<file path="src/rtl/sccb_arbiter_pkg.sv">
// sccb_pkg: shared types and constants for the SCCB write arbiter.
//   state_t        - arbiter FSM states
//   COM7_ADDR      - OV7670 COM7 register address
//   COM7_RESET_BIT - COM7 bit that triggers a sensor soft reset
package sccb_pkg;

  typedef enum logic [1:0] {
    IDLE      = 2'd0,
    WAIT_BUSY = 2'd1,
    WAIT_DONE = 2'd2,
    SETTLE    = 2'd3
  } state_t;

  localparam logic [7:0]  COM7_ADDR      = 8'h12;
  localparam int unsigned COM7_RESET_BIT = 7;

endpackage

</file>
<file path="src/rtl/sccb_arbiter_if.sv">
// sccb_arbiter_if: requester and SCCB-master signals around sccb_arbiter.
//   modport master : the arbiter (drives grants, dones, busy/owner, start/operands)
//   slave          : the surrounding requesters and SCCB master
// Signals:
//   i_Req0/1, i_Addr0/1, i_Data0/1  requester write requests and operands
//   o_Gnt0/1, o_Done0/1             one-cycle grant / completion pulses
//   o_Busy, o_Owner                 transaction in progress, current/last owner
//   i_SCCB_fReady                   master idle level
//   o_SCCB_fStart, o_SCCB_Address, o_SCCB_Value  start pulse and latched operands
interface sccb_arbiter_if;

  logic       i_Req0;
  logic       i_Req1;
  logic [7:0] i_Addr0;
  logic [7:0] i_Addr1;
  logic [7:0] i_Data0;
  logic [7:0] i_Data1;
  logic       o_Gnt0;
  logic       o_Gnt1;
  logic       o_Done0;
  logic       o_Done1;
  logic       o_Busy;
  logic       o_Owner;
  logic       i_SCCB_fReady;
  logic       o_SCCB_fStart;
  logic [7:0] o_SCCB_Address;
  logic [7:0] o_SCCB_Value;

  modport master (
    input  i_Req0, i_Req1, i_Addr0, i_Addr1, i_Data0, i_Data1, i_SCCB_fReady,
    output o_Gnt0, o_Gnt1, o_Done0, o_Done1, o_Busy, o_Owner,
           o_SCCB_fStart, o_SCCB_Address, o_SCCB_Value
  );

  modport slave (
    output i_Req0, i_Req1, i_Addr0, i_Addr1, i_Data0, i_Data1, i_SCCB_fReady,
    input  o_Gnt0, o_Gnt1, o_Done0, o_Done1, o_Busy, o_Owner,
           o_SCCB_fStart, o_SCCB_Address, o_SCCB_Value
  );

endinterface

</file>
<file path="src/rtl/sccb_settle_timer.sv">
// sccb_settle_timer: loadable CNT_W-bit down-counter for post-write settle time.
//   i_Clk, i_Rst (async, active-low) - clock / reset (reset clears the count)
//   i_Load, i_Load_Val               - load the counter (has priority over i_Dec)
//   i_Dec                            - decrement by one
//   o_Zero                           - count is zero
module sccb_settle_timer #(
  parameter int unsigned CNT_W = 15
) (
  input  logic             i_Clk,
  input  logic             i_Rst,
  input  logic             i_Load,
  input  logic [CNT_W-1:0] i_Load_Val,
  input  logic             i_Dec,
  output logic             o_Zero
);

  logic [CNT_W-1:0] cnt;

  always_ff @(posedge i_Clk or negedge i_Rst) begin
    if (!i_Rst) begin
      cnt <= '0;
    end else if (i_Load) begin
      cnt <= i_Load_Val;
    end else if (i_Dec) begin
      cnt <= cnt - CNT_W'(1);
    end
  end

  assign o_Zero = (cnt == '0);

endmodule

</file>
<file path="src/rtl/sccb_arbiter.sv">
// sccb_arbiter: shares one SCCB master between two register-write requesters
// (0 = power-up init sequencer, 1 = runtime writer). Grants one request,
// latches its address/value, pulses the master start, tracks fReady for
// completion, then waits a settle time (longer after a COM7 soft reset)
// before pulsing done to the owner.
// Ports:
//   i_Clk  - clock
//   i_Rst  - asynchronous active-low reset
//   bus    - sccb_arbiter_if.master (requests, grants, dones, SCCB master link)
// Parameters: SETTLE_CYC, RESET_SETTLE_CYC, CNT_W (must hold the larger settle).
// Build option: define SCCB_ARB_RR_EN for round-robin tie-breaking; otherwise
// requester 0 has fixed priority.
module sccb_arbiter
  import sccb_pkg::*;
#(
  parameter int unsigned SETTLE_CYC       = 16,
  parameter int unsigned RESET_SETTLE_CYC = 25000,
  parameter int unsigned CNT_W            = 15
) (
  input logic            i_Clk,
  input logic            i_Rst,
  sccb_arbiter_if.master bus
);

  state_t           state;
  logic             any_req;
  logic             winner;
  logic             is_reset_wr;
  logic [CNT_W-1:0] settle_len;
  logic             tmr_load;
  logic             tmr_dec;
  logic             tmr_zero;

  assign any_req = bus.i_Req0 | bus.i_Req1;

  always_comb begin
`ifdef SCCB_ARB_RR_EN
    if (bus.i_Req0 && bus.i_Req1) winner = ~bus.o_Owner;
    else                          winner = bus.i_Req1;
`else
    winner = ~bus.i_Req0;
`endif
  end

  assign is_reset_wr = (bus.o_SCCB_Address == COM7_ADDR) &&
                       bus.o_SCCB_Value[COM7_RESET_BIT];
  assign settle_len  = is_reset_wr ? CNT_W'(RESET_SETTLE_CYC) : CNT_W'(SETTLE_CYC);

  // The timer is loaded with len-1 and done fires on the edge that sees zero,
  // so done lands exactly len edges after the one that saw fReady return.
  // A zero length never enters SETTLE: done fires on the WAIT_DONE exit edge.
  assign tmr_load = (state == WAIT_DONE) && bus.i_SCCB_fReady && (settle_len != '0);
  assign tmr_dec  = (state == SETTLE) && !tmr_zero;

  sccb_settle_timer #(.CNT_W(CNT_W)) u_settle (
    .i_Clk      (i_Clk),
    .i_Rst      (i_Rst),
    .i_Load     (tmr_load),
    .i_Load_Val (settle_len - CNT_W'(1)),
    .i_Dec      (tmr_dec),
    .o_Zero     (tmr_zero)
  );

  always_ff @(posedge i_Clk or negedge i_Rst) begin
    if (!i_Rst) begin
      state              <= IDLE;
      bus.o_Gnt0         <= 1'b0;
      bus.o_Gnt1         <= 1'b0;
      bus.o_Done0        <= 1'b0;
      bus.o_Done1        <= 1'b0;
      bus.o_Busy         <= 1'b0;
      bus.o_Owner        <= 1'b0;
      bus.o_SCCB_fStart  <= 1'b0;
      bus.o_SCCB_Address <= '0;
      bus.o_SCCB_Value   <= '0;
    end else begin
      bus.o_Gnt0        <= 1'b0;
      bus.o_Gnt1        <= 1'b0;
      bus.o_Done0       <= 1'b0;
      bus.o_Done1       <= 1'b0;
      bus.o_SCCB_fStart <= 1'b0;
      case (state)
        IDLE: begin
          if (any_req && bus.i_SCCB_fReady) begin
            bus.o_Gnt0         <= ~winner;
            bus.o_Gnt1         <= winner;
            bus.o_SCCB_fStart  <= 1'b1;
            bus.o_SCCB_Address <= winner ? bus.i_Addr1 : bus.i_Addr0;
            bus.o_SCCB_Value   <= winner ? bus.i_Data1 : bus.i_Data0;
            bus.o_Busy         <= 1'b1;
            bus.o_Owner        <= winner;
            state              <= WAIT_BUSY;
          end
        end
        WAIT_BUSY: begin
          if (!bus.i_SCCB_fReady) state <= WAIT_DONE;
        end
        WAIT_DONE: begin
          if (bus.i_SCCB_fReady) begin
            if (settle_len == '0) begin
              bus.o_Done0 <= ~bus.o_Owner;
              bus.o_Done1 <= bus.o_Owner;
              bus.o_Busy  <= 1'b0;
              state       <= IDLE;
            end else begin
              state <= SETTLE;
            end
          end
        end
        SETTLE: begin
          if (tmr_zero) begin
            bus.o_Done0 <= ~bus.o_Owner;
            bus.o_Done1 <= bus.o_Owner;
            bus.o_Busy  <= 1'b0;
            state       <= IDLE;
          end
        end
        default: state <= IDLE;
      endcase
    end
  end

endmodule

</file>
<file path="src/flat_wrapper.sv">
// flat-port wrapper written by rule: the top's interface ports become plain ports
module sccb_arbiter_flat import sccb_pkg::*;
#(
  parameter int unsigned SETTLE_CYC       = 16,
  parameter int unsigned RESET_SETTLE_CYC = 25000,
  parameter int unsigned CNT_W            = 15
)
  (i_Clk, i_Rst, bus_i_Req0, bus_i_Req1, bus_i_Addr0, bus_i_Addr1, bus_i_Data0, bus_i_Data1, bus_i_SCCB_fReady, bus_o_Gnt0, bus_o_Gnt1, bus_o_Done0, bus_o_Done1, bus_o_Busy, bus_o_Owner, bus_o_SCCB_fStart, bus_o_SCCB_Address, bus_o_SCCB_Value);
  sccb_arbiter_if bus_i ();
  input logic i_Clk;
  input logic i_Rst;
  input wire logic [$bits(bus_i.i_Req0)-1:0] bus_i_Req0;
  input wire logic [$bits(bus_i.i_Req1)-1:0] bus_i_Req1;
  input wire logic [$bits(bus_i.i_Addr0)-1:0] bus_i_Addr0;
  input wire logic [$bits(bus_i.i_Addr1)-1:0] bus_i_Addr1;
  input wire logic [$bits(bus_i.i_Data0)-1:0] bus_i_Data0;
  input wire logic [$bits(bus_i.i_Data1)-1:0] bus_i_Data1;
  input wire logic [$bits(bus_i.i_SCCB_fReady)-1:0] bus_i_SCCB_fReady;
  output wire logic [$bits(bus_i.o_Gnt0)-1:0] bus_o_Gnt0;
  output wire logic [$bits(bus_i.o_Gnt1)-1:0] bus_o_Gnt1;
  output wire logic [$bits(bus_i.o_Done0)-1:0] bus_o_Done0;
  output wire logic [$bits(bus_i.o_Done1)-1:0] bus_o_Done1;
  output wire logic [$bits(bus_i.o_Busy)-1:0] bus_o_Busy;
  output wire logic [$bits(bus_i.o_Owner)-1:0] bus_o_Owner;
  output wire logic [$bits(bus_i.o_SCCB_fStart)-1:0] bus_o_SCCB_fStart;
  output wire logic [$bits(bus_i.o_SCCB_Address)-1:0] bus_o_SCCB_Address;
  output wire logic [$bits(bus_i.o_SCCB_Value)-1:0] bus_o_SCCB_Value;
  assign bus_i.i_Req0 = bus_i_Req0;
  assign bus_i.i_Req1 = bus_i_Req1;
  assign bus_i.i_Addr0 = bus_i_Addr0;
  assign bus_i.i_Addr1 = bus_i_Addr1;
  assign bus_i.i_Data0 = bus_i_Data0;
  assign bus_i.i_Data1 = bus_i_Data1;
  assign bus_i.i_SCCB_fReady = bus_i_SCCB_fReady;
  assign bus_o_Gnt0 = bus_i.o_Gnt0;
  assign bus_o_Gnt1 = bus_i.o_Gnt1;
  assign bus_o_Done0 = bus_i.o_Done0;
  assign bus_o_Done1 = bus_i.o_Done1;
  assign bus_o_Busy = bus_i.o_Busy;
  assign bus_o_Owner = bus_i.o_Owner;
  assign bus_o_SCCB_fStart = bus_i.o_SCCB_fStart;
  assign bus_o_SCCB_Address = bus_i.o_SCCB_Address;
  assign bus_o_SCCB_Value = bus_i.o_SCCB_Value;
  sccb_arbiter #(.SETTLE_CYC(SETTLE_CYC), .RESET_SETTLE_CYC(RESET_SETTLE_CYC), .CNT_W(CNT_W)) u_core (.i_Clk(i_Clk), .i_Rst(i_Rst), .bus(bus_i));
endmodule
</file>
<file path="config.mk">
export PLATFORM = asap7
export DESIGN_NAME = sccb_arbiter_flat
export DESIGN_NICKNAME = d
export VERILOG_FILES = /design/src/rtl/sccb_arbiter_pkg.sv /design/src/rtl/sccb_arbiter_if.sv /design/src/rtl/sccb_settle_timer.sv /design/src/rtl/sccb_arbiter.sv /design/src/flat_wrapper.sv
export SDC_FILE = /design/constraint.sdc
export NUM_CORES = 1
export LEC_CHECK = 0
export CORE_ASPECT_RATIO = 0.6
export CORE_MARGIN = 2
export CORE_UTILIZATION = 55
export CORNER = BC
export DETAILED_ROUTE_END_ITERATION = 8
export DONT_BUFFER_PORTS = 1
export PLACE_DENSITY = 0.73
export SETUP_SLACK_MARGIN = 2.0
export SYNTH_ARGS = -nofsm -noshare
export SYNTH_HDL_FRONTEND = slang
export SYNTH_SLANG_ARGS = --single-unit
</file>
<file path="constraint.sdc">
# times in ps, capacitances in fF
create_clock -name i_Clk -period 450 [get_ports i_Clk]
set_input_delay 45 -clock i_Clk [delete_from_list [all_inputs] [get_ports i_Clk]]
set_output_delay 45 -clock i_Clk [all_outputs]
set_load 1 [all_outputs]
</file>
==> impl_metrics.xml, run 1 <==
<?xml version="1.0" encoding="UTF-8"?>
<metrics>
  <group name="detailed_routing">
    <metric name="wl" unit="um">683</metric>
    <metric name="post_drt_via_cell_ratio" unit="">7.23</metric>
    <metric name="wl_m3" unit="um">285</metric>
    <metric name="count_of_nets_left_with_antenna_violations_after_detail_routing" unit="">0</metric>
    <metric name="detail_route.wl_per_cell" unit="um">2.13</metric>
    <metric name="first_iter_violations" unit="">52</metric>
    <metric name="firstDrtPassIters" unit="">4</metric>
    <metric name="vias" unit="">2321</metric>
    <metric name="route.detailed.drc" unit="">0</metric>
    <metric name="wire_length_on_m2" unit="um">268</metric>
    <metric name="route.m4.wl" unit="um">102</metric>
  </group>
  <group name="place">
    <metric name="placement.cell_area" unit="um2">34.7</metric>
    <metric name="place_hpwl" unit="um">525</metric>
    <metric name="place_inst" unit="">311</metric>
    <metric name="post-place-ws" unit="ps">165</metric>
    <metric name="routabilityCongestion" unit="">0.548</metric>
    <metric name="place.port_buffers" unit="">0</metric>
  </group>
  <group name="clock_tree">
    <metric name="maximum_count_of_clock_buffers_along_a_single_path" unit="">2</metric>
    <metric name="cts.sinks" unit="">40</metric>
    <metric name="clock_tree.root_cell" unit="">BUFx2_ASAP7_75t_R</metric>
    <metric name="numCtsBuffers" unit="">5</metric>
    <metric name="clock_tree_from_tritoncts" unit="">done</metric>
    <metric name="cts_htree_levels" unit="">2</metric>
    <metric name="worst_setup_hold_path_clk_slew" unit="ps">28</metric>
    <metric name="holdBufCountCts" unit="">2</metric>
    <metric name="post-cts-setup-buffer-count" unit="">0</metric>
    <metric name="worst_skew_pair.late_latency" unit="ps">41</metric>
    <metric name="post_cts_resize_count" unit="">0</metric>
  </group>
  <group name="die">
    <metric name="num_io_pins" unit="">60</metric>
    <metric name="initial_cell_density_of_the_core" unit="%">58.7</metric>
    <metric name="die_height" unit="um">10.0</metric>
    <metric name="placeableCoreArea" unit="um2">56.3</metric>
    <metric name="num_rows" unit="">21</metric>
    <metric name="die-area" unit="um2">140</metric>
    <metric name="die_x" unit="um">14.0</metric>
  </group>
  <group name="yosys">
    <metric name="async_s_r_ff_share_synth" unit="%">100</metric>
    <metric name="number_of_distinct_standard_cells_referenced_by_the_synthesized_netlist" unit="">36</metric>
    <metric name="synth_seq_area_share" unit="%">45.9</metric>
    <metric name="yosysWarnings" unit="">1</metric>
    <metric name="ys_seq_elements" unit="">40</metric>
    <metric name="synth_top_cells_by_area" unit="">DFFASRHQNx1_ASAP7_75t_R, AOI21x1_ASAP7_75t_R, OA211x2_ASAP7_75t_R</metric>
    <metric name="post_syn_instances" unit="">243</metric>
    <metric name="dominantRegCellSynth" unit="">DFFASRHQNx1_ASAP7_75t_R</metric>
    <metric name="post_synth_top_area_share" unit="%">45.9</metric>
    <metric name="mappedNetlistArea" unit="um2">33.1</metric>
    <metric name="syn_avg_cell_area" unit="um2">0.136</metric>
    <metric name="synth_top_cell_by_area" unit="">DFFASRHQNx1_ASAP7_75t_R</metric>
  </group>
  <group name="power_and_ir_drop">
    <metric name="netSwitchingPower" unit="mW">0.192</metric>
    <metric name="cell_leakage_power" unit="nW">19.2</metric>
    <metric name="flop_pwr_share" unit="%">48.0</metric>
    <metric name="power.switching_fraction" unit="%">39.2</metric>
    <metric name="power.density" unit="mW/mm2">13700</metric>
    <metric name="combinationalPowerShare" unit="%">35.7</metric>
    <metric name="power.share.clock" unit="%">16.3</metric>
    <metric name="power.ir.vdd_worst" unit="uV">4950</metric>
    <metric name="p_int" unit="mW">0.298</metric>
  </group>
  <group name="worst_setup_path">
    <metric name="worst_path_largest_cell_delay" unit="ps">74</metric>
    <metric name="worst-path-max-fanout" unit="">21</metric>
    <metric name="worst_setup_path_end_kind" unit="">register</metric>
    <metric name="path_depth" unit="">5</metric>
    <metric name="cpMostUsedCell" unit="">OA211x2_ASAP7_75t_R</metric>
    <metric name="worst-endpoint-arrival" unit="ps">319</metric>
    <metric name="path_buf_inv" unit="">1</metric>
    <metric name="critPathRequiredTime" unit="ps">475</metric>
    <metric name="reg2regPathDepth" unit="">5</metric>
    <metric name="timing.critical_path.cells" unit="">OA211x2 &gt; NAND2x1 &gt; INVx2 &gt; OA211x2 &gt; AOI21x1</metric>
    <metric name="crit_path_start_kind" unit="">register</metric>
    <metric name="worst_path_dominant_cell_family" unit="">compound AO/OA/AOI/OAI gates</metric>
    <metric name="category_of_the_most_critical_setup_path" unit="">reg -&gt; reg</metric>
    <metric name="critical_path_cell_with_the_highest_stage_delay" unit="">NAND2x1_ASAP7_75t_R</metric>
  </group>
  <group name="sta">
    <metric name="finalHoldWorstSlack" unit="ps">6.92</metric>
    <metric name="timing_worst_slew_pin_value" unit="ps">170</metric>
    <metric name="slew_viol_final" unit="">0</metric>
    <metric name="setup-tns-final" unit="ps">0</metric>
    <metric name="finalCritPeriodShare" unit="%">65.2</metric>
    <metric name="finalCriticalPeriod" unit="ps">293</metric>
    <metric name="timing.final.ws_setup" unit="ps">157</metric>
    <metric name="maxSlewHeadroom" unit="%">46.7</metric>
    <metric name="maxClockFrequency" unit="MHz">3410</metric>
    <metric name="rsz0062_at_grt" unit="">false</metric>
    <metric name="setup_violation_total_in_the_final_timing_report" unit="">0</metric>
    <metric name="final-hold-violation-count" unit="">0</metric>
    <metric name="worst_clock_skew" unit="ps">4.48</metric>
  </group>
  <group name="finish">
    <metric name="antenna-diode-count" unit="">0</metric>
    <metric name="drive_gt1_share" unit="%">19.4</metric>
    <metric name="layout-area-overhead-vs-synth" unit="%">7.67</metric>
    <metric name="num-nets-final" unit="">315</metric>
    <metric name="final_design_area_no_fill" unit="um2">35.6</metric>
    <metric name="layout.cells.non_filler" unit="">321</metric>
  </group>
  <group name="global_route">
    <metric name="grtUsageTotal" unit="%">5.80</metric>
    <metric name="grt_first_pass_wirelength" unit="um">1060</metric>
    <metric name="first_global_vias" unit="">2025</metric>
    <metric name="maximum_number_of_pins_on_one_net_before_global_route_repair" unit="">41</metric>
    <metric name="grt_overflow" unit="">0</metric>
  </group>
  <group name="hold_path">
    <metric name="min_delay_path_depth" unit="">1</metric>
    <metric name="hp-class" unit="">in -&gt; reg</metric>
  </group>
  <group name="job">
    <metric name="drv.max_cap_violation_count" unit="">0</metric>
  </group>
  <group name="run_status">
    <metric name="outcome" unit="">finished clean</metric>
  </group>
</metrics>
-- layout make-up --
class,instances,area [um2]
Clock buffer,6,0.598
Clock inverter,2,0.160
Fill cell,316,20.7
Inverter,53,2.33
Multi-Input combinational cell,136,14.2
Sequential cell,40,15.2
Tap cell,42,1.22
Tie cell,40,1.75
Timing Repair Buffer,2,0.146
-- routing by layer --
| metal | vias to the layer above | GRT usage (%) | share of wire [%] |
|---|---|---|---|
| M3 | 206 | 9.31 | 42 |
| M5 | 0 | 1.74 | 4.0 |
| M6 | 0 | 0 | 0 |
| M2 | 1241 | 14.2 | 39 |
| M7 | - | 0 | 0 |
| M4 | 38 | 3.48 | 15 |
| M1 | 836 | - | - |
-- power by group through the flow --
| stage | sequential, mW | combinational (mW) | clock, mW |
|---|---|---|---|
| after CTS | 0.234 | 0.175 | 0.0805 |
| after global placement | 0.238 | 0.171 | 0 |
| after floorplan | 0.227 | 0.176 | 0 |
| after detailed placement | 0.238 | 0.173 | 0 |
| final | 0.235 | 0.175 | 0.0796 |
| after global routing | 0.237 | 0.184 | 0.0844 |
-- registers in the layout, summed over array words and instances, names as in the netlist --
| name | cells |
|---|---|
| u_core.bus.o_Done1 | 1 |
| u_core.u_settle.cnt | 15 |
| u_core.bus.o_Gnt1 | 1 |
| u_core.bus.o_Done0 | 1 |
| u_core.bus.o_SCCB_Address | 8 |
| u_core.bus.o_Busy | 1 |
| u_core.bus.o_Gnt0 | 1 |
| u_core.state | 2 |
| u_core.bus.o_SCCB_fStart | 1 |
| u_core.bus.o_Owner | 1 |
| u_core.bus.o_SCCB_Value | 8 |
-- cells by family (layout without fill, tap and decap cells) --
| logic type | count (synthesis) | in the layout | synth area share [%] |
|---|---|---|---|
| buffers and inverters | 66 | 63 | 11.0 |
| DFF | 40 | 40 | 45.9 |
| and+or+nand+nor | 66 | 66 | 18.6 |
| xor gates and xnor gates | 1 | 1 | 0.529 |
| other | 1 | 40 | 0.132 |
| AOI/OAI and AO/OA | 69 | 69 | 23.9 |
-- cells in the final DEF (no fill, tap or decap), types with 2 or more instances in the layout --
master / count
OR4x2_ASAP7_75t_R: 2
AND5x1_ASAP7_75t_R: 2
AO21x2_ASAP7_75t_R: 2
OR3x1_ASAP7_75t_R: 4
AO21x1_ASAP7_75t_R: 11
OR2x2_ASAP7_75t_R: 3
DFFASRHQNx1_ASAP7_75t_R: 40
TIEHIx1_ASAP7_75t_R: 40
AOI22x1_ASAP7_75t_R: 2
BUFx2_ASAP7_75t_R: 7
OA21x2_ASAP7_75t_R: 6
OAI21x1_ASAP7_75t_R: 2
OR4x1_ASAP7_75t_R: 2
AND4x1_ASAP7_75t_R: 5
OA211x2_ASAP7_75t_R: 20
AND4x2_ASAP7_75t_R: 2
AND2x2_ASAP7_75t_R: 4
NAND2x1_ASAP7_75t_R: 21
INVx1_ASAP7_75t_R: 52
AOI21x1_ASAP7_75t_R: 20
AND3x1_ASAP7_75t_R: 12
NOR2x1_ASAP7_75t_R: 6
-- through the flow --
stage	utilization, %	power (mW)
final	63.2	0.489
after global routing	63.2	0.505
after CTS	63.2	0.490
after detailed placement	61.6	0.411
after global placement	61.6	0.408
after floorplan	-	0.404
-- path summary, 6_finish.rpt --
| kind | from | to | slack (ps) |
|---|---|---|---|
| max | u_core.state[0] | u_core.bus.o_SCCB_Value[4] | 157 |
| min | bus_i_Req0 | u_core.bus.o_Gnt0 | 7 |
| max reg2reg | u_core.state[0] | u_core.bus.o_SCCB_Value[4] | 157 |
| min reg2reg | u_core.bus.o_SCCB_Address[4] | u_core.bus.o_SCCB_Address[4] | 40 |
| max in group asynchronous | i_Rst | u_core.bus.o_SCCB_Value[4] | 394 |
| min in group asynchronous | i_Rst | u_core.u_settle.cnt[7] | 17 |
-- synthesized netlist by cell type, types with 2 or more instances --
cell	count
AND2x2_ASAP7_75t_R	4
AND3x1_ASAP7_75t_R	12
AND4x1_ASAP7_75t_R	5
AND4x2_ASAP7_75t_R	2
AND5x1_ASAP7_75t_R	2
AO21x1_ASAP7_75t_R	11
AO21x2_ASAP7_75t_R	2
AOI21x1_ASAP7_75t_R	20
AOI22x1_ASAP7_75t_R	2
BUFx2_ASAP7_75t_R	9
BUFx6f_ASAP7_75t_R	2
DFFASRHQNx1_ASAP7_75t_R	40
INVx1_ASAP7_75t_R	52
NAND2x1_ASAP7_75t_R	21
NOR2x1_ASAP7_75t_R	6
OA211x2_ASAP7_75t_R	20
OA21x2_ASAP7_75t_R	6
OAI21x1_ASAP7_75t_R	2
OR2x2_ASAP7_75t_R	3
OR3x1_ASAP7_75t_R	4
OR4x1_ASAP7_75t_R	2
OR4x2_ASAP7_75t_R	2
(Power assumes the default switching activity.)
==> run 2, diff against run 1 <==
--- a/config.mk
+++ b/config.mk
@@ -11,7 +11,7 @@
 export CORNER = BC
 export DETAILED_ROUTE_END_ITERATION = 8
 export DONT_BUFFER_PORTS = 1
-export PLACE_DENSITY = 0.73
+export PLACE_DENSITY = 0.76
 export SETUP_SLACK_MARGIN = 2.0
 export SYNTH_ARGS = -nofsm -noshare
 export SYNTH_HDL_FRONTEND = slang
==> constraint.sdc (replaced) <==
# times in ps, capacitances in fF
create_clock -name i_Clk -period 240 [get_ports i_Clk]
set_input_delay 24 -clock i_Clk [delete_from_list [all_inputs] [get_ports i_Clk]]
set_output_delay 24 -clock i_Clk [all_outputs]
set_load 1 [all_outputs]
==> impl_metrics.xml, run 2 (synthesized netlist as in run 1, its figures left out) <==
<?xml version="1.0" encoding="UTF-8"?>
<metrics>
  <group name="run_status">
    <metric name="outcome" unit="">finished clean</metric>
  </group>
  <group name="detailed_routing">
    <metric name="count_of_nets_left_with_antenna_violations_after_detail_routing" unit="">0</metric>
    <metric name="firstDrtPassIters" unit="">4</metric>
    <metric name="route.detailed.drc" unit="">0</metric>
    <metric name="wl_m3" unit="um">294</metric>
    <metric name="route.m4.wl" unit="um">106</metric>
    <metric name="wire_length_on_m2" unit="um">251</metric>
    <metric name="vias" unit="">2532</metric>
    <metric name="post_drt_via_cell_ratio" unit="">6.96</metric>
    <metric name="wl" unit="um">695</metric>
    <metric name="first_iter_violations" unit="">71</metric>
    <metric name="detail_route.wl_per_cell" unit="um">1.91</metric>
  </group>
  <group name="worst_setup_path">
    <metric name="worst_setup_path_end_kind" unit="">register</metric>
    <metric name="crit_path_start" unit="">u_core.u_settle.cnt[4]</metric>
    <metric name="reg2regPathDepth" unit="">5</metric>
    <metric name="category_of_the_most_critical_setup_path" unit="">reg -&gt; reg</metric>
    <metric name="r2r_start" unit="">u_core.u_settle.cnt[4]</metric>
    <metric name="worst-endpoint-arrival" unit="ps">236</metric>
    <metric name="worst-r2r-setup-slack" unit="ps">31</metric>
    <metric name="critPathRequiredTime" unit="ps">267</metric>
    <metric name="worst-path-max-fanout" unit="">17</metric>
    <metric name="crit_path_start_kind" unit="">register</metric>
    <metric name="reg2reg_end" unit="">u_core.u_settle.cnt[8]</metric>
  </group>
  <group name="power_and_ir_drop">
    <metric name="cell_leakage_power" unit="nW">22.0</metric>
    <metric name="power.density" unit="mW/mm2">24000</metric>
    <metric name="power.ir.vdd_worst" unit="uV">8630</metric>
    <metric name="post_layout_power" unit="mW">0.933</metric>
  </group>
  <group name="sta">
    <metric name="setup_violation_total_in_the_final_timing_report" unit="">0</metric>
    <metric name="finalCriticalPeriod" unit="ps">209</metric>
    <metric name="worst_clock_skew" unit="ps">4.37</metric>
    <metric name="setup-tns-final" unit="ps">0</metric>
    <metric name="timing.final.ws_setup" unit="ps">31.0</metric>
    <metric name="final-hold-violation-count" unit="">0</metric>
    <metric name="timing_worst_slew_pin_value" unit="ps">137</metric>
    <metric name="finalHoldWorstSlack" unit="ps">0.0196</metric>
    <metric name="slew_viol_final" unit="">0</metric>
    <metric name="maxSlewHeadroom" unit="%">57.2</metric>
    <metric name="maxClockFrequency" unit="MHz">4780</metric>
    <metric name="finalCritPeriodShare" unit="%">87.1</metric>
    <metric name="rsz0062_at_grt" unit="">false</metric>
  </group>
  <group name="finish">
    <metric name="reg_top3" unit="">u_core.u_settle.cnt: 15 flops, u_core.bus.o_SCCB_Address: 8 flops, u_core.bus.o_SCCB_Value: 8 flops</metric>
    <metric name="largest_register_ffs" unit="">15</metric>
    <metric name="antenna-diode-count" unit="">0</metric>
    <metric name="layout_common_cells" unit="">INVx1_ASAP7_75t_R, BUFx2_ASAP7_75t_R, DFFASRHQNx1_ASAP7_75t_R, TIEHIx1_ASAP7_75t_R, NAND2x1_ASAP7_75t_R</metric>
    <metric name="largest-register" unit="">u_core.u_settle.cnt</metric>
    <metric name="layout.cells.most_common" unit="">INVx1_ASAP7_75t_R</metric>
    <metric name="num-nets-final" unit="">359</metric>
    <metric name="drive_gt1_share" unit="%">30.1</metric>
    <metric name="layout-area-overhead-vs-synth" unit="%">17.5</metric>
  </group>
  <group name="die">
    <metric name="num_rows" unit="">21</metric>
    <metric name="placeableCoreArea" unit="um2">56.3</metric>
    <metric name="die_height" unit="um">10.0</metric>
    <metric name="die-area" unit="um2">140</metric>
    <metric name="die_x" unit="um">14.0</metric>
    <metric name="initial_cell_density_of_the_core" unit="%">58.7</metric>
    <metric name="num_io_pins" unit="">60</metric>
  </group>
  <group name="clock_tree">
    <metric name="numCtsBuffers" unit="">5</metric>
    <metric name="worst_setup_hold_path_clk_slew" unit="ps">28</metric>
    <metric name="clock_tree.root_cell" unit="">BUFx2_ASAP7_75t_R</metric>
    <metric name="holdBufCountCts" unit="">38</metric>
    <metric name="post-cts-setup-buffer-count" unit="">0</metric>
    <metric name="cts_htree_levels" unit="">2</metric>
    <metric name="maximum_count_of_clock_buffers_along_a_single_path" unit="">2</metric>
    <metric name="worst_skew_pair.late_latency" unit="ps">40</metric>
    <metric name="clock_tree_from_tritoncts" unit="">done</metric>
    <metric name="post_cts_resize_count" unit="">0</metric>
    <metric name="cts.sinks" unit="">40</metric>
  </group>
  <group name="place">
    <metric name="post-place-ws" unit="ps">37.0</metric>
    <metric name="place.port_buffers" unit="">0</metric>
    <metric name="place_hpwl" unit="um">510</metric>
    <metric name="routabilityCongestion" unit="">0.568</metric>
  </group>
  <group name="global_route">
    <metric name="grt_first_pass_wirelength" unit="um">1110</metric>
    <metric name="maximum_number_of_pins_on_one_net_before_global_route_repair" unit="">41</metric>
    <metric name="grtUsageTotal" unit="%">6.07</metric>
    <metric name="grt_overflow" unit="">0</metric>
    <metric name="first_global_vias" unit="">2277</metric>
  </group>
  <group name="hold_path">
    <metric name="hp-class" unit="">in -&gt; async</metric>
  </group>
  <group name="job">
    <metric name="drv.max_cap_violation_count" unit="">0</metric>
  </group>
</metrics>
## run 2: cell types whose count changed in the layout (fill, tap and decap cells not counted)
cell,change
INVx3_ASAP7_75t_R,-1
BUFx3_ASAP7_75t_R,+7
BUFx2_ASAP7_75t_R,+37
## run 2: worst max-delay path, cell delays in order, from the launching register on
cell	delay [ps]
DFFASRHQNx1_ASAP7_75t_R	61
AND4x1_ASAP7_75t_R	28
AND4x1_ASAP7_75t_R	33
NOR2x2_ASAP7_75t_R	30
AO32x1_ASAP7_75t_R	31
AOI22x1_ASAP7_75t_R	10
## run 2: power breakdown
part	total, mW	leakage (nW)	internal, mW	switching [mW]
logic	0.359	16.8	0.161	0.197
clock network	0.142	0.511	0.0591	0.0833
registers	0.431	4.68	0.351	0.0805
total	0.933	22.0	0.571	0.361
## run 2: per-layer routing
metal	global-route usage, %	up-vias	part of all wire, %
M6	0	0	0
M4	3.25	47	15
M1	-	923	-
M2	13.9	1346	36
M5	2.53	0	6.2
M3	10.4	216	42
M7	0	-	0
## run 2: per-stage QoR
step	cell area, um2	utilization [%]	std cells
3_3_place_gp	35.3	62.7	318
6_report	38.8	68.9	364
3_5_place_dp	35.3	62.7	318
5_1_grt	38.8	68.9	364
2_1_floorplan	34.8	-	282
4_1_cts	38.8	68.8	363
## run 2: area by class of cell
type                    instances  area, um2
multi-input cells             136       14.2
repair buffers                 46       3.46
inverters                      53       2.33
clock inverters                 1     0.0875
flip-flops and latches         40       15.2
clock buffers                   6      0.598
well taps                      42       1.22
tie cells                      40       1.75
fillers                       315       17.5
## run 2: worst max path at each step
stage | depth (start not counted) | to | slack, ps
3_3_place_gp | 5 | u_core.u_settle.cnt[8] | 39
6_report | 5 | u_core.u_settle.cnt[8] | 31
4_1_cts | 5 | u_core.u_settle.cnt[8] | 34
5_1_grt | 5 | u_core.u_settle.cnt[8] | 27
2_1_floorplan | 8 | u_core.u_settle.cnt[5] | 38
3_5_place_dp | 5 | u_core.u_settle.cnt[8] | 37
==> run 3, diff against run 2 <==
--- a/config.mk
+++ b/config.mk
@@ -9,8 +9,10 @@
 export CORE_MARGIN = 2
 export CORE_UTILIZATION = 55
 export CORNER = BC
+export CTS_BUF_LIST = BUFx4_ASAP7_75t_R BUFx8_ASAP7_75t_R BUFx16f_ASAP7_75t_R
 export DETAILED_ROUTE_END_ITERATION = 8
 export DONT_BUFFER_PORTS = 1
+export MAX_ROUTING_LAYER = M5
 export PLACE_DENSITY = 0.76
 export SETUP_SLACK_MARGIN = 2.0
 export SYNTH_ARGS = -nofsm -noshare
==> constraint.sdc (replaced) <==
# times in ps, capacitances in fF
create_clock -name i_Clk -period 240 [get_ports i_Clk]
set_input_delay 24 -clock i_Clk [delete_from_list [all_inputs] [get_ports i_Clk]]
set_output_delay 24 -clock i_Clk [all_outputs]
set_load 10 [all_outputs]
==> impl_metrics.xml, run 3 (synthesized netlist as in run 1, its figures left out) <==
<?xml version="1.0" encoding="UTF-8"?>
<metrics>
  <group name="run_status">
    <metric name="outcome" unit="">complete, but fails checks</metric>
    <metric name="failed_checks" unit="">negative hold slack</metric>
  </group>
  <group name="clock_tree">
    <metric name="clock_tree.root_cell" unit="">BUFx4_ASAP7_75t_R</metric>
    <metric name="clock_tree_from_tritoncts" unit="">done</metric>
    <metric name="worst_setup_hold_path_clk_slew" unit="ps">18</metric>
    <metric name="cts_htree_levels" unit="">2</metric>
    <metric name="worst_skew_pair.late_latency" unit="ps">42</metric>
    <metric name="numCtsBuffers" unit="">5</metric>
    <metric name="maximum_count_of_clock_buffers_along_a_single_path" unit="">2</metric>
    <metric name="cts.sinks" unit="">40</metric>
    <metric name="post-cts-setup-buffer-count" unit="">0</metric>
  </group>
  <group name="finish">
    <metric name="drive_gt1_share" unit="%">31.0</metric>
    <metric name="layout_common_cells" unit="">INVx1_ASAP7_75t_R, DFFASRHQNx1_ASAP7_75t_R, TIEHIx1_ASAP7_75t_R, BUFx2_ASAP7_75t_R, NAND2x1_ASAP7_75t_R</metric>
    <metric name="largest-register" unit="">u_core.u_settle.cnt</metric>
    <metric name="multi_input_area" unit="um2">14.2</metric>
    <metric name="layout-area-overhead-vs-synth" unit="%">18.4</metric>
    <metric name="final_design_area_no_fill" unit="um2">39.1</metric>
    <metric name="reg_top3" unit="">u_core.u_settle.cnt: 15 flops, u_core.bus.o_SCCB_Address: 8 flops, u_core.bus.o_SCCB_Value: 8 flops</metric>
    <metric name="filler_cells" unit="">281</metric>
    <metric name="antenna-diode-count" unit="">0</metric>
    <metric name="largest_register_ffs" unit="">15</metric>
    <metric name="num-nets-final" unit="">362</metric>
    <metric name="register_area" unit="um2">15.2</metric>
    <metric name="layout.cells.most_common" unit="">INVx1_ASAP7_75t_R</metric>
  </group>
  <group name="hold_path">
    <metric name="hp-class" unit="">in -&gt; async</metric>
  </group>
  <group name="die">
    <metric name="die-area" unit="um2">140</metric>
    <metric name="initial_cell_density_of_the_core" unit="%">58.7</metric>
    <metric name="die_x" unit="um">14.0</metric>
    <metric name="num_rows" unit="">21</metric>
    <metric name="num_io_pins" unit="">60</metric>
    <metric name="die_height" unit="um">10.0</metric>
    <metric name="placeableCoreArea" unit="um2">56.3</metric>
  </group>
  <group name="power_and_ir_drop">
    <metric name="netSwitchingPower" unit="mW">0.556</metric>
    <metric name="flop_pwr_share" unit="%">38.1</metric>
    <metric name="cell_leakage_power" unit="nW">22.4</metric>
    <metric name="power.density" unit="mW/mm2">29100</metric>
    <metric name="p_int" unit="mW">0.582</metric>
    <metric name="power.switching_fraction" unit="%">48.9</metric>
    <metric name="combinationalPowerShare" unit="%">49.3</metric>
    <metric name="power.share.clock" unit="%">12.6</metric>
    <metric name="power.ir.vdd_worst" unit="uV">9510</metric>
  </group>
  <group name="worst_setup_path">
    <metric name="category_of_the_most_critical_setup_path" unit="">reg -&gt; reg</metric>
    <metric name="worst-endpoint-arrival" unit="ps">237</metric>
    <metric name="timing.critical_path.cells" unit="">AND4x1 &gt; AND4x1 &gt; NOR2x2 &gt; AO32x1 &gt; AOI22x1</metric>
    <metric name="cpMostUsedCell" unit="">AND4x1_ASAP7_75t_R</metric>
    <metric name="worst-path-max-fanout" unit="">17</metric>
    <metric name="critical_path_cell_with_the_highest_stage_delay" unit="">DFFASRHQNx1_ASAP7_75t_R</metric>
    <metric name="critPathRequiredTime" unit="ps">269</metric>
    <metric name="worst_setup_path_end_kind" unit="">register</metric>
    <metric name="crit_path_start_kind" unit="">register</metric>
    <metric name="worst_path_largest_cell_delay" unit="ps">60</metric>
  </group>
  <group name="detailed_routing">
    <metric name="wl_m3" unit="um">323</metric>
    <metric name="wire_length_on_m2" unit="um">263</metric>
    <metric name="detail_route.wl_per_cell" unit="um">2.01</metric>
    <metric name="post_drt_via_cell_ratio" unit="">6.75</metric>
    <metric name="wl" unit="um">741</metric>
    <metric name="route.m4.wl" unit="um">90</metric>
    <metric name="firstDrtPassIters" unit="">4</metric>
    <metric name="first_iter_violations" unit="">80</metric>
    <metric name="route.detailed.drc" unit="">0</metric>
    <metric name="vias" unit="">2483</metric>
    <metric name="count_of_nets_left_with_antenna_violations_after_detail_routing" unit="">0</metric>
  </group>
  <group name="sta">
    <metric name="rsz0062_at_grt" unit="">false</metric>
    <metric name="finalCriticalPeriod" unit="ps">208</metric>
    <metric name="maxSlewHeadroom" unit="%">54.8</metric>
    <metric name="finalCritPeriodShare" unit="%">86.8</metric>
    <metric name="slew_viol_final" unit="">0</metric>
    <metric name="finalHoldWorstSlack" unit="ps">-2.28</metric>
    <metric name="setup_violation_total_in_the_final_timing_report" unit="">0</metric>
    <metric name="timing_worst_slew_pin_value" unit="ps">144</metric>
    <metric name="final-hold-violation-count" unit="">3</metric>
    <metric name="worst_clock_skew" unit="ps">2.36</metric>
    <metric name="maxClockFrequency" unit="MHz">4800</metric>
    <metric name="setup-tns-final" unit="ps">0</metric>
  </group>
  <group name="job">
    <metric name="drv.max_cap_violation_count" unit="">0</metric>
  </group>
  <group name="place">
    <metric name="place_hpwl" unit="um">536</metric>
    <metric name="routabilityCongestion" unit="">0.638</metric>
    <metric name="place.port_buffers" unit="">0</metric>
    <metric name="placement.cell_area" unit="um2">35.6</metric>
  </group>
  <group name="global_route">
    <metric name="grtUsageTotal" unit="%">8.50</metric>
    <metric name="maximum_number_of_pins_on_one_net_before_global_route_repair" unit="">41</metric>
    <metric name="grt_overflow" unit="">0</metric>
    <metric name="first_global_vias" unit="">2481</metric>
    <metric name="grt_first_pass_wirelength" unit="um">1170</metric>
  </group>
</metrics>
==> run 3: cell count changes in the layout (fill, tap and decap cells not counted) <==
cell                change
BUFx12_ASAP7_75t_R      -1
BUFx3_ASAP7_75t_R       +3
INVx3_ASAP7_75t_R       +1
BUFx2_ASAP7_75t_R       -5
INVx2_ASAP7_75t_R       +1
BUFx4_ASAP7_75t_R       +5
==> run 3: cell type report <==
| cell class | instances | share of cell area, % |
|---|---|---|
| tie cells | 40 | 4.47 |
| clock buffers | 5 | 1.30 |
| multi-input cells | 136 | 36.3 |
| inverters | 53 | 5.96 |
| flip-flops and latches | 40 | 38.7 |
| repair buffers | 49 | 9.50 |
| well taps | 42 | 3.13 |
| clock inverters | 3 | 0.559 |
==> run 3: worst max-delay path, delay by kind of cell (launching register included) <==
| family | cells | cell delay [ps] |
|---|---|---|
| and+or+nand+nor | 3 | 91 |
| DFF | 1 | 60 |
| AOI/OAI and AO/OA | 2 | 42 |
==> run 3: worst paths after layout <==
| path | from | to | slack, ps | depth (start not counted) |
|---|---|---|---|---|
| max | u_core.u_settle.cnt[4] | u_core.u_settle.cnt[8] | 32 | 5 |
| max reg2reg | u_core.u_settle.cnt[4] | u_core.u_settle.cnt[8] | 32 | 5 |
| min reg2reg | u_core.bus.o_SCCB_Value[2] | u_core.bus.o_SCCB_Value[2] | 39 | 1 |
| max in group asynchronous | i_Rst | u_core.u_settle.cnt[5] | 207 | 1 |
| min | i_Rst | u_core.u_settle.cnt[12] | -2 | 1 |
| min in group i_Clk | bus_i_Data1[1] | u_core.bus.o_SCCB_Value[1] | 5 | 4 |
==> run 3: repair_timing <==
| action | 4_1_cts | 5_1_grt |
|---|---|---|
| resized for setup | 0 | 0 |
| hold endpoints to repair | 61 | 2 |
| hold buffers | 38 | 1 |
==> run 3: metrics by stage <==
stage / cells / util, % / hold WS [ps] / power, mW / setup slack [ps]
after global routing: 368 / 69.5 / 2.43 / 1.17 / 26.3
final: 368 / 69.5 / -2.28 / 1.14 / 31.8
after CTS: 367 / 69.3 / 0.311 / 1.14 / 33.0
after detailed placement: 321 / 63.1 / 8.62 / 0.983 / 35.9
after floorplan: 282 / - / 7.10 / 0.941 / 38.3
after global placement: 321 / 63.1 / 9.26 / 0.975 / 39.0
==> run 3: layer usage <==
| layer | share of wire (%) | vias up | GRT usage, % |
|---|---|---|---|
| M4 | 12 | 49 | 3.05 |
| M1 | - | 931 | - |
| M3 | 44 | 192 | 11.4 |
| M6 | 0 | 0 | - |
| M7 | 0 | - | - |
| M5 | 8.6 | 0 | 3.77 |
| M2 | 35 | 1311 | 14.1 |
==> run 3: power by group through the flow <==
stage	clock [mW]	sequential, mW	combinational, mW
6_report	0.143	0.434	0.561
5_1_grt	0.154	0.440	0.581
4_1_cts	0.145	0.433	0.561
3_5_place_dp	0	0.440	0.543
3_3_place_gp	0	0.437	0.538
2_1_floorplan	0	0.427	0.514
